==> src/rtl/emission_scan_scheduler_pkg.sv <==
// Shared definitions for the emission scan scheduler: level encodings, FSM states,
// default thresholds and the sample classifier.
package emission_scan_scheduler_pkg;

  localparam logic [1:0] LvlNormal = 2'b00;
  localparam logic [1:0] LvlWarn   = 2'b01;
  localparam logic [1:0] LvlCrit   = 2'b10;

  localparam int unsigned DefWarnTh   = 50;
  localparam int unsigned DefCritTh   = 100;
  localparam int unsigned DefDebounce = 3;
  localparam int unsigned DefTimeout  = 15;

  typedef enum logic [2:0] {
    StIdle,
    StSelect,
    StReq,
    StUpdate,
    StNext
  } state_e;

  function automatic logic [1:0] classify(input logic [7:0] data,
                                          input int unsigned warn_th,
                                          input int unsigned crit_th);
    if (32'(data) >= crit_th) return LvlCrit;
    if (32'(data) >= warn_th) return LvlWarn;
    return LvlNormal;
  endfunction

endpackage

==> src/rtl/emission_level_filter.sv <==
// Classifies one sample and applies the per-channel debounce rule; purely combinational,
// shared across channels by the scheduler.
module emission_level_filter
  import emission_scan_scheduler_pkg::*;
#(
  parameter int unsigned WarnTh   = DefWarnTh,
  parameter int unsigned CritTh   = DefCritTh,
  parameter int unsigned Debounce = DefDebounce,
  parameter int unsigned CntW     = 2
) (
  input  logic [7:0]      sample_i,
  input  logic [1:0]      level_i,
  input  logic [1:0]      cand_i,
  input  logic [CntW-1:0] cnt_i,
  output logic [1:0]      level_o,
  output logic [1:0]      cand_o,
  output logic [CntW-1:0] cnt_o
);

  logic [1:0]  cls;
  int unsigned cnt_inc;

  always_comb begin
    cls     = classify(sample_i, WarnTh, CritTh);
    level_o = level_i;
    cand_o  = cand_i;
    cnt_o   = cnt_i;
    cnt_inc = 1;
    if (cls == level_i) begin
      cnt_o = '0;
    end else if (cls == LvlCrit) begin
      // Escalation to critical bypasses the debounce.
      level_o = LvlCrit;
      cnt_o   = '0;
    end else begin
      cand_o = cls;
      if (cls == cand_i) begin
        cnt_inc = (32'(cnt_i) >= Debounce) ? Debounce : 32'(cnt_i) + 1;
      end
      if (cnt_inc >= Debounce) begin
        level_o = cls;
        cnt_o   = '0;
      end else begin
        cnt_o = CntW'(cnt_inc);
      end
    end
  end

endmodule

==> src/rtl/emission_scan_scheduler.sv <==
// Round-robin CO2 sensor scheduler: requests samples channel by channel, debounces the
// classified levels and raises aggregate warning/critical flags.
module emission_scan_scheduler
  import emission_scan_scheduler_pkg::*;
#(
  parameter int unsigned NumCh    = 4,
  parameter int unsigned ChW      = 2,
  parameter int unsigned WarnTh   = DefWarnTh,
  parameter int unsigned CritTh   = DefCritTh,
  parameter int unsigned Debounce = DefDebounce,
  parameter int unsigned Timeout  = DefTimeout
) (
  input  logic               clk_i,
  input  logic               rst_ni,
  input  logic               enable_i,
  input  logic [NumCh-1:0]   ch_mask_i,
  output logic               sample_req_o,
  output logic [ChW-1:0]     sample_ch_o,
  input  logic               sample_ack_i,
  input  logic [7:0]         sample_data_i,
  output logic [2*NumCh-1:0] ch_level_o,
  output logic               warning_o,
  output logic               critical_o,
  output logic               scan_done_o,
  output logic [NumCh-1:0]   sensor_fault_o
);

  localparam int unsigned CntW = $clog2(Debounce + 1);
  localparam int unsigned TmrW = $clog2(Timeout + 1);
  localparam logic [TmrW-1:0] TmrLast = TmrW'(Timeout - 1);

  state_e            state_q;
  logic [ChW-1:0]    ptr_q, cur_q, idx, sel_ch;
  logic [7:0]        data_q;
  logic [TmrW-1:0]   tmr_q;
  logic              sample_req_q, scan_done_q, found, more_above, warn_any, crit_any;
  logic [NumCh-1:0]  fault_q;
  logic [1:0]        level_q [NumCh];
  logic [1:0]        cand_q  [NumCh];
  logic [CntW-1:0]   cnt_q   [NumCh];
  logic [1:0]        f_level, f_cand;
  logic [CntW-1:0]   f_cnt;

  // First enabled channel at or after ptr, wrapping; descending loop keeps the nearest.
  always_comb begin
    found  = 1'b0;
    sel_ch = '0;
    idx    = '0;
    for (int i = NumCh - 1; i >= 0; i--) begin
      idx = ChW'((32'(ptr_q) + 32'(i)) % NumCh);
      if (ch_mask_i[idx]) begin
        found  = 1'b1;
        sel_ch = idx;
      end
    end
  end

  always_comb begin
    more_above = 1'b0;
    for (int unsigned i = 0; i < NumCh; i++) begin
      if (i > 32'(cur_q) && ch_mask_i[i]) more_above = 1'b1;
    end
  end

  emission_level_filter #(
    .WarnTh   (WarnTh),
    .CritTh   (CritTh),
    .Debounce (Debounce),
    .CntW     (CntW)
  ) u_filter (
    .sample_i (data_q),
    .level_i  (level_q[cur_q]),
    .cand_i   (cand_q[cur_q]),
    .cnt_i    (cnt_q[cur_q]),
    .level_o  (f_level),
    .cand_o   (f_cand),
    .cnt_o    (f_cnt)
  );

  always_ff @(posedge clk_i or negedge rst_ni) begin
    if (!rst_ni) begin
      state_q      <= StIdle;
      ptr_q        <= '0;
      cur_q        <= '0;
      data_q       <= '0;
      tmr_q        <= '0;
      sample_req_q <= 1'b0;
      scan_done_q  <= 1'b0;
      fault_q      <= '0;
      for (int i = 0; i < NumCh; i++) begin
        level_q[i] <= LvlNormal;
        cand_q[i]  <= LvlNormal;
        cnt_q[i]   <= '0;
      end
    end else begin
      scan_done_q <= 1'b0;
      case (state_q)
        StIdle: begin
          if (enable_i && |ch_mask_i) state_q <= StSelect;
        end
        StSelect: begin
          if (found) begin
            cur_q        <= sel_ch;
            tmr_q        <= '0;
            sample_req_q <= 1'b1;
            state_q      <= StReq;
          end else begin
            state_q <= StIdle;
          end
        end
        StReq: begin
          if (sample_ack_i) begin
            data_q       <= sample_data_i;
            sample_req_q <= 1'b0;
            state_q      <= StUpdate;
          end else if (tmr_q == TmrLast) begin
            fault_q[cur_q] <= 1'b1;
            cnt_q[cur_q]   <= '0;
            sample_req_q   <= 1'b0;
            scan_done_q    <= ~more_above;
            state_q        <= StNext;
          end else begin
            tmr_q <= tmr_q + 1'b1;
          end
        end
        StUpdate: begin
          level_q[cur_q] <= f_level;
          cand_q[cur_q]  <= f_cand;
          cnt_q[cur_q]   <= f_cnt;
          scan_done_q    <= ~more_above;
          state_q        <= StNext;
        end
        StNext: begin
          ptr_q   <= ChW'((32'(cur_q) + 1) % NumCh);
          state_q <= enable_i ? StSelect : StIdle;
        end
        default: state_q <= StIdle;
      endcase
    end
  end

  always_comb begin
    warn_any   = 1'b0;
    crit_any   = 1'b0;
    ch_level_o = '0;
    for (int unsigned i = 0; i < NumCh; i++) begin
      ch_level_o[2*i +: 2] = level_q[i];
      if (ch_mask_i[i] && level_q[i] == LvlCrit) crit_any = 1'b1;
      if (ch_mask_i[i] && level_q[i] == LvlWarn) warn_any = 1'b1;
    end
  end

  assign critical_o     = crit_any;
  assign warning_o      = warn_any & ~crit_any;
  assign sample_req_o   = sample_req_q;
  assign sample_ch_o    = cur_q;
  assign scan_done_o    = scan_done_q;
  assign sensor_fault_o = fault_q;

endmodule

==> config.mk <==
export PLATFORM = ihp-sg13g2
export DESIGN_NAME = emission_scan_scheduler
export DESIGN_NICKNAME = d
export VERILOG_FILES = /design/src/rtl/emission_scan_scheduler_pkg.sv /design/src/rtl/emission_level_filter.sv /design/src/rtl/emission_scan_scheduler.sv
export SDC_FILE = /design/constraint.sdc
export NUM_CORES = 1
export LEC_CHECK = 0
export BUFFER_PORTS_ARGS = -buffer_cell sg13g2_buf_2
export CORE_MARGIN = 20
export CORE_UTILIZATION = 50
export CTS_CLUSTER_DIAMETER = 60
export DETAILED_ROUTE_END_ITERATION = 6
export HOLD_SLACK_MARGIN = 0.1
export PLACE_DENSITY = 0.68
export SLEW_MARGIN = 10
export SYNTH_ARGS = -nofsm -noshare
export SYNTH_HDL_FRONTEND = slang
export SYNTH_SLANG_ARGS = --single-unit
==> constraint.sdc <==
create_clock -name clk_i -period 1.75 [get_ports clk_i]
set_clock_uncertainty 0.2 [all_clocks]
set_input_delay 0.35 -clock clk_i [delete_from_list [all_inputs] [get_ports clk_i]]
set_output_delay 0.35 -clock clk_i [all_outputs]
set_load 0.05 [all_outputs]
* Yosys cells after proc, flatten, opt, wreduce, memory -nomap -nowiden
Index checks and enable logic that the tools add are counted.
** Operators by class
- Order comparisons :: 15
- Bitwise operators :: 8
- Reductions and logical operators :: 25
- Add/sub/neg operators :: 6
- Multiplexer cells :: 82
- Equality and inequality tests :: 22
** Operators by type and width (count)
- two-way mux 32 bit :: 4
- two-way mux 2 bit :: 24
- greater-or-equal comparator 32 x 2 -> 1 bit (second input constant) :: 1
- two-way mux 1 bit :: 29
- bitwise mux 8 bit :: 3
- two-way mux 8 bit :: 2
- one-hot mux 8 bit (2 select lines) :: 1
- < comparator 2 x 3 -> 1 bit (second input constant) :: 5
- one-hot mux 3 bit (5 select lines) :: 1
- logical AND 1 bit :: 14
- binary-select mux 2 bit (select 2 bit) :: 3
- two-way mux 4 bit :: 3
- == test 2 bit (second input constant) :: 5
- != test 2 bit (second input constant) :: 5
- two-way mux 3 bit :: 3
- AND reduction 3 bit :: 3
- bitwise AND 8 bit :: 1
- binary-select mux 1 bit (select 2 bit) :: 4
- == test 2 x 1 -> 1 bit (second input constant) :: 4
- greater-or-equal comparator 8 x 6 -> 1 bit (second input constant) :: 1
- greater-or-equal comparator 8 x 7 -> 1 bit (second input constant) :: 1
- NOT 8 bit :: 1
- one-hot mux 4 bit (2 select lines) :: 1
- == test 3 x 2 -> 1 bit (second input constant) :: 2
- other kinds (27) :: 37
** Word-level totals
- Output and inout port bits :: 18
- Word-level logic and storage cells :: 178
- Bits in registers :: 49

* Logic depth before layout (Yosys ltp)
Gate-level depths: netlist (run 1).
- Depth after elaboration :: 15
- Mapped depth :: 7
- Mapped depth without buffers :: 6

* Cells and area by module
Synthesis (run 1) repeated with hierarchy kept, for this count alone.
** Second synthesis, totals
- Cell total of the unflattened synthesis :: 228
- Area total of the unflattened synthesis :: 4528.6 um2
** Modules (own cells, without submodules)
- emission_scan_scheduler :: instances 1, area each 4185.7 um2, cells an instance 191, seq. area each 2400.5 um2
- emission_level_filter :: instances 1, area each 342.9 um2, cells an instance 37, seq. area each 0.0 um2

* Worst setup path after synthesis (run 1)
No wires, ideal clock.
- Kind :: flip-flop to output port
- Start point :: reg level_q, in the netlist ch_level_o[6]
- End point :: out warning_o
- Setup slack :: -0.330 ns
- Stages on the path, launching flop included :: 4
- Required time :: 1.200 ns
- Buffers on the path :: 0
- Arrival :: 1.530 ns
- Path through :: dfrbpq_1 nand3b_1 nand4_1 a21oi_1
** Between the ends
- Cells in the longest elaborated chain, start to end :: 5
- Elaborated cells between the ends (all ways) :: 8
- Those cells by class :: 2 x eq/ne; 2 x mux; 2 x bitwise; 2 x reduce/logical
** Ends and longest elaborated chain
- from (decl) :: line emission_scan_scheduler.sv:38 : logic [1:0] level_q [NumCh];
- from (signal, indexed assignment) :: line emission_scan_scheduler.sv:91 : level_q[i] <= LvlNormal;
- from (signal, indexed assignment) :: line emission_scan_scheduler.sv:127 : level_q[cur_q] <= f_level;
- == test 2 bit :: line emission_scan_scheduler.sv:148 : if (ch_mask_i[i] && level_q[i] == LvlCrit) crit_any = 1'b1;
- logical AND 1 bit :: line emission_scan_scheduler.sv:148
- two-way mux 1 bit :: line emission_scan_scheduler.sv:148
- net critical_o :: line emission_scan_scheduler.sv:23 : output logic critical_o,
- NOT 1 bit :: line emission_scan_scheduler.sv:154 : assign warning_o = warn_any & ~crit_any;
- bitwise AND 1 bit :: line emission_scan_scheduler.sv:154
- to (decl) :: line emission_scan_scheduler.sv:22 : output logic warning_o,
The timed path passes the listed nets, and every way through them passes these cells.

* Final worst setup path (run 1)
- Start point :: reg cur_q[0] (netlist: sample_ch_o[0])
- End point :: reg level_q, in the netlist ch_level_o[4]
** Between the ends
- Cells in the longest elaborated chain, start to end :: 14
- Elaborated cells between the ends (all ways) :: 28
- Those cells by class :: 1 x add/sub; 4 x order compare; 2 x eq/ne; 19 x mux; 1 x bitwise; 1 x reduce/logical
** Ends and longest elaborated chain
- from (decl) :: line emission_scan_scheduler.sv:33 : logic [ChW-1:0] ptr_q, cur_q, idx, sel_ch;
- from (signal assigned) :: line emission_scan_scheduler.sv:103 : cur_q <= sel_ch;
- NOT 2 -> 3 bit (implied by the code) *
- binary-select mux 2 bit (select 2 bit) :: line emission_scan_scheduler.sv:74 : .cnt_i (cnt_q[cur_q]),
- two-way mux 2 bit (implied by the code) (2 in a row) :: line emission_scan_scheduler.sv:74
- adder 2 x 1 -> 3 bit or greater-or-equal comparator 2 bit (tied branches) :: line emission_level_filter.sv:38 : cnt_inc = (32'(cnt_i) >= Debounce) ? Debounce : 32'(cnt_i) + 1;
- two-way mux 32 bit :: line emission_level_filter.sv:38
- two-way mux 32 bit :: line emission_level_filter.sv:37 : if (cls == cand_i) begin
- two-way mux 32 bit :: line emission_level_filter.sv:31 : end else if (cls == LvlCrit) begin
- two-way mux 32 bit :: line emission_level_filter.sv:29 : if (cls == level_i) begin
- greater-or-equal comparator 32 x 2 -> 1 bit :: line emission_level_filter.sv:40 : if (cnt_inc >= Debounce) begin
- two-way mux 2 bit :: line emission_level_filter.sv:40
- two-way mux 2 bit :: line emission_level_filter.sv:31
- two-way mux 2 bit :: line emission_level_filter.sv:29
- bitwise mux 8 bit * :: line emission_scan_scheduler.sv:127
Every way passes the cells marked *; elsewhere a longest branch is shown, timed or not. The select of a mux whose other input is x is not followed.
A chain may end at the register's enable or synchronous reset.

==> flow_summary.json, run 1 <==
{
  "ys.flop_type": "dfrbpq_1",
  "synth_area_leaders": "dfrbpq_1, mux2_1, o21ai_1",
  "core_area_mm2": 0.00858,
  "outcome": "finished clean",
  "fin_hold_ws_ns": 0.0944,
  "wl_mm": 8.14,
  "netlist_top_cells_count": "dfrbpq_1, o21ai_1, nor2_1, a21oi_1, inv_1",
  "antenna_left": 0,
  "cts_buffers": 9,
  "path_max_fanout": 8,
  "yosysMostFrequentCell": "dfrbpq_1",
  "path_clk_slew_ns": 0.05,
  "crit_path_start_kind": "register",
  "first_iter_violations": 96,
  "die_area_mm2": 0.0183,
  "die_height_um": 135,
  "synth_seq_cells": 48,
  "clkSinkCount": 48,
  "drive_gt1_share_pct": 17.4,
  "nWellTaps": 0,
  "fillers": 455,
  "wl_per_cell_um": 24.9,
  "drv_cap": 0,
  "start_util_pct": 52.8,
  "slew_headroom_pct": 87.5,
  "yosys_warnings": 1,
  "area_delta_synth_final_pct": 17.5,
  "grt_pass1_vias": 2047,
  "end_kind": "register",
  "antenna_found_initial": 0,
  "drv_slew": 0,
  "grt_overflow": 0,
  "worstMarginPinSlew_ns": 0.312,
  "powerDensity_mw_per_mm2": 825,
  "drv_fanout": 0,
  "diodes": 0,
  "final_net_count": 338,
  "drc_errors": 0,
  "clk_latency_ns": 0.23,
  "setup.worst_path.class": "register to register",
  "ios": 34,
  "firstDrtPassIters": 4,
  "hold_viol_final": 0,
  "routabilityCongestion": 0.490,
  "cp.required_ns": 1.65,
  "hold_path.startpoint": "sample_ch_o[1]",
  "dpl.hpwl_mm": 6.18,
  "yosysUniqueCellTypes": 30,
  "setup_viol": 0,
  "layout_min_cycle_time_ns": 1.55,
  "p_leak_nw": 230,
  "reg2reg_slack_ns": 0.20,
  "grt_pass1_wl_mm": 12.8,
  "crit_end": "ch_level_o[4]",
  "timing.final.ws_setup_ns": 0.201,
  "yosys.area.top_type": "dfrbpq_1",
  "synth_cells": 249,
  "fin_crit_sh_pct": 88.5,
  "drt-vias-per-instance": 6.09,
  "root_buffer": "buf_4",
  "reg2reg_depth": 6,
  "grt_max_degree": 9,
  "min_path_type": "register to register",
  "arrival_ns": 1.45,
  "seq_area_frac_synth_pct": 51.9,
  "synth_area_per_cell_um2": 18.2,
  "cts_tree": "done",
  "vias": 1990,
  "utilization_pct": 62.0,
  "reg2reg_from": "sample_ch_o[0]",
  "place_ws_ns": 0.121,
  "row_count": 24,
  "fmax_mhz": 646,
  "synth_nets": 265,
  "clockBufferDepth": 2,
  "die_w_um": 135,
  "yosysTopAreaCellShare_pct": 51.9,
  "netlist_area_mm2": 0.00453,
  "htreeDepth": 3,
  "setup.worst_path.start": "sample_ch_o[0]",
  "rsz0062_at_grt": "no",
  "grt_use_total_pct": 6.45,
  "io_buffers": 32,
  "peakVddDrop_mv": 4.91,
  "r2r-end": "ch_level_o[4]"
}
state kept, by name, indices dropped and copies added (netlist names):
| signal | cells |
|---|---|
| sample_ch_o | 2 |
| ch_level_o | 8 |
| sample_req_o | 1 |
| data_q | 7 |
| state_q | 3 |
| cnt_q | 8 |
| tmr_q | 4 |
| ptr_q | 2 |
| cand_q | 8 |
| scan_done_o | 1 |
| sensor_fault_o | 4 |
what timing repair did:
action                                  in CTS  in global routing
hold endpoints to repair                     8                  2
hold buffers                                 8                  2
gates resized for setup                      0                  1
setup buffers                                0                  0
endpoints found under the setup margin       0                  1
worst max-delay path, stage by stage (launching register included):
cell	delay, ns
dfrbpq_2	0.27
buf_2	0.12
mux4_1	0.33
nor2b_1	0.12
and4_1	0.23
nor2b_1	0.06
a21oi_1	0.08
power breakdown:
group | total [mW] | switching (mW) | internal [mW]
sequential | 2.25 | 0.227 | 2.02
clock | 0.472 | 0.238 | 0.234
combinational | 1.67 | 0.964 | 0.703
total | 4.39 | 1.43 | 2.96
worst min-delay path by stage:
stage,end,depth (start not counted)
2_1_floorplan,cnt_q[5],2
3_3_place_gp,sensor_fault_o[1],1
3_5_place_dp,sensor_fault_o[2],1
4_1_cts,sample_ch_o[1],2
5_1_grt,data_q[4],2
6_report,sample_ch_o[1],2
cell usage in the layout, fill, tap and decap left out, types with 10 or more instances in the layout:
cell	instances
nor2_1	24
a21oi_1	17
buf_2	36
buf_4	10
mux2_1	15
dlygate4sd3_1	10
o21ai_1	28
buf_1	27
inv_1	17
a21o_1	11
dfrbpq_1	43
nor2b_1	11
nand2_1	14
cell families after synthesis:
| kind of cell | share of synthesized area (%) |
|---|---|
| AO/OA/AOI/OAI | 13.8 |
| XOR/XNOR | 1.92 |
| buffers and inverters | 3.24 |
| flip-flops | 51.9 |
| multiplexers | 11.5 |
| AND/OR/NAND/NOR | 17.6 |
per-stage QoR:
stage | instances | cell area, um2 | total power [mW] | setup TNS [ns]
after floorplan | 249 | 4540 | 3.46 | -0.112
after global placement | 301 | 4980 | 3.90 | 0
after detailed placement | 301 | 4980 | 3.93 | 0
after CTS | 325 | 5290 | 4.41 | 0
after global routing | 327 | 5320 | 4.64 | 0
final | 327 | 5320 | 4.39 | 0
final cells by class:
cell class	count	area (um2)	area share, %
inverters	17	92.5	1.74
repair buffers	67	650	12.2
flip-flops and latches	48	2360	44.4
multi-input cells	179	2040	38.3
clock buffers	16	181	3.41
metal layers:
layer	GRT usage (%)	routed length [um]
Metal5	0	0
Metal4	0.0787	156
Metal3	10.3	3700
Metal2	16.1	4290
No activity file was read; power rests on OpenSTA's default activity.
==> inputs of run 2 (changes only) <==
- CORE_UTILIZATION: 50 -> 57
- PLACE_DENSITY: 0.68 -> 0.77
- SYNTH_HIERARCHICAL: unset -> 1
==> flow_summary.json, run 2 <==
{
  "layout.cells.most_common": "dfrbpq_1",
  "cp.required_ns": 1.66,
  "reg2reg_slack_ns": 0.07,
  "slew_headroom_pct": 86.6,
  "drive_gt1_share_pct": 18.7,
  "wl_metal4_um": 374,
  "switchingPower_mw": 1.13,
  "swShare_pct": 29.0,
  "setup_viol": 0,
  "end_kind": "register",
  "vias": 1933,
  "reg2reg_depth": 7,
  "wl_mm": 8.09,
  "first_iter_violations": 127,
  "nWellTaps": 0,
  "path_clk_slew_ns": 0.05,
  "fmax_mhz": 596,
  "yosys_warnings": 4,
  "dpl.hpwl_mm": 5.97,
  "grt_overflow": 0,
  "grt_use_total_pct": 6.97,
  "die_height_um": 128,
  "fin_area_mm2": 0.00520,
  "p_clk_share_pct": 12.2,
  "wl_per_cell_um": 27.1,
  "fin_crit_sh_pct": 96.0,
  "clkSinkCount": 48,
  "htreeDepth": 3,
  "outcome": "finished clean",
  "diodes": 0,
  "layout_min_cycle_time_ns": 1.68,
  "rsz0062_at_grt": "no",
  "drv_fanout": 0,
  "p_int_mw": 2.77,
  "place_ws_ns": 0.0968,
  "timing.final.ws_setup_ns": 0.0708,
  "ios": 34,
  "synth_nets": 242,
  "setup.worst_path.class": "register to register",
  "combinationalPowerShare_pct": 33.4,
  "routabilityCongestion": 0.489,
  "synth_cells": 226,
  "firstDrtPassIters": 4,
  "crit_path_start_kind": "register",
  "die_w_um": 128,
  "routedLengthmetal2_mm": 4.08,
  "path_max_fanout": 4,
  "io_buffers": 32,
  "synth_area_per_cell_um2": 19.7,
  "netlist_area_mm2": 0.00446,
  "drv_slew": 0,
  "finalPower_mw": 3.90,
  "grt_max_degree": 9,
  "start_util_pct": 61.1,
  "die_area_mm2": 0.0165,
  "powerDensity_mw_per_mm2": 749,
  "min_path_type": "register to register",
  "drt-vias-per-instance": 6.46,
  "seqPwrFrac_pct": 54.4,
  "worstMarginPinSlew_ns": 0.336,
  "area_delta_synth_final_pct": 16.6,
  "hold_viol_final": 0,
  "cts_tree": "done",
  "clockBufferDepth": 2,
  "arrival_ns": 1.58,
  "drc_errors": 0,
  "grt_pass1_wl_mm": 12.7,
  "peakVddDrop_mv": 13.5,
  "p_leak_nw": 161,
  "drv_cap": 0,
  "final_cell_mix": "dfrbpq_1, buf_2, buf_1, mux2_1, o21ai_1",
  "final_net_count": 310,
  "clk_latency_ns": 0.22,
  "place_area_mm2": 0.00489,
  "cts_buffers": 9,
  "grt_pass1_vias": 2009,
  "antenna_found_initial": 0,
  "antenna_left": 0,
  "core_area_mm2": 0.00730,
  "wl_metal3_mm": 3.64,
  "cts_setup_buffers": 0,
  "worstHoldPathCells": 1,
  "row_count": 22,
  "root_buffer": "buf_4"
}
## run 2: changes by cell type in the layout (fill, tap and decap cells not counted), moves of 4 or more
cell      delta
a21oi_1     -10
and2_1       +7
dfrbpq_1     +4
dfrbpq_2     -4
inv_1        -8
mux2_1       +9
nand2_1      -5
nand3_1      -4
nor2_1       -6
o21ai_1      -9
## run 2: power groups by stage
stage / combinational, mW / sequential, mW / clock [mW]
2_1_floorplan: 0.858 / 2.22 / 0
3_3_place_gp: 1.27 / 2.13 / 0
3_5_place_dp: 1.28 / 2.14 / 0
4_1_cts: 1.30 / 2.12 / 0.482
5_1_grt: 1.41 / 2.15 / 0.526
6_report: 1.30 / 2.12 / 0.475
## run 2: timing repair
action,CTS,global route
resized for setup,0,0
hold buffers,3,5
endpoints found under the hold margin,3,5
## run 2: per-stage QoR
step	cells	hold slack (ns)	util (%)	TNS [ns]
after detailed placement	275	0.0772	66.9	0
final	299	0.0906	71.2	0
after global routing	299	0.103	71.2	0
after CTS	294	0.101	70.1	0
after floorplan	226	0.0795	-	-0.0535
after global placement	275	0.0760	66.9	0
## run 2: final cells by class
cell class	count	area, um2
fill	345	2100
multi-input combinational	164	2010
timing repair buffer	62	602
sequential	48	2350
inverter	9	49.0
clock buffer	16	181
## run 2: path summary, 6_finish.rpt
check	start	end
setup reg to reg	sample_ch_o[0]	cnt_q[7]
setup / recovery	sample_ch_o[0]	cnt_q[7]
hold / removal	sensor_fault_o[3]	sensor_fault_o[3]
min in group asynchronous	rst_ni	sample_ch_o[0]
max in group asynchronous	rst_ni	ch_level_o[6]
hold reg to reg	sensor_fault_o[3]	sensor_fault_o[3]
## run 2: critical path, cell delays in order (launching register included)
cell and delay [ns]:
dfrbpq_2 0.23, mux4_1 0.30, nand3_1 0.08, o21ai_1 0.07
a221oi_1 0.25, and4_1 0.27, and2_1 0.11, a21o_1 0.07
## run 2: per-layer routing
metal | share of wire, % | up-vias | GRT usage [%]
Metal4 | 4.6 | 0 | 0.232
Metal3 | 45 | 71 | 11.0
Metal5 | 0 | - | 0
Metal2 | 50 | 876 | 17.5
Metal1 | - | 986 | -
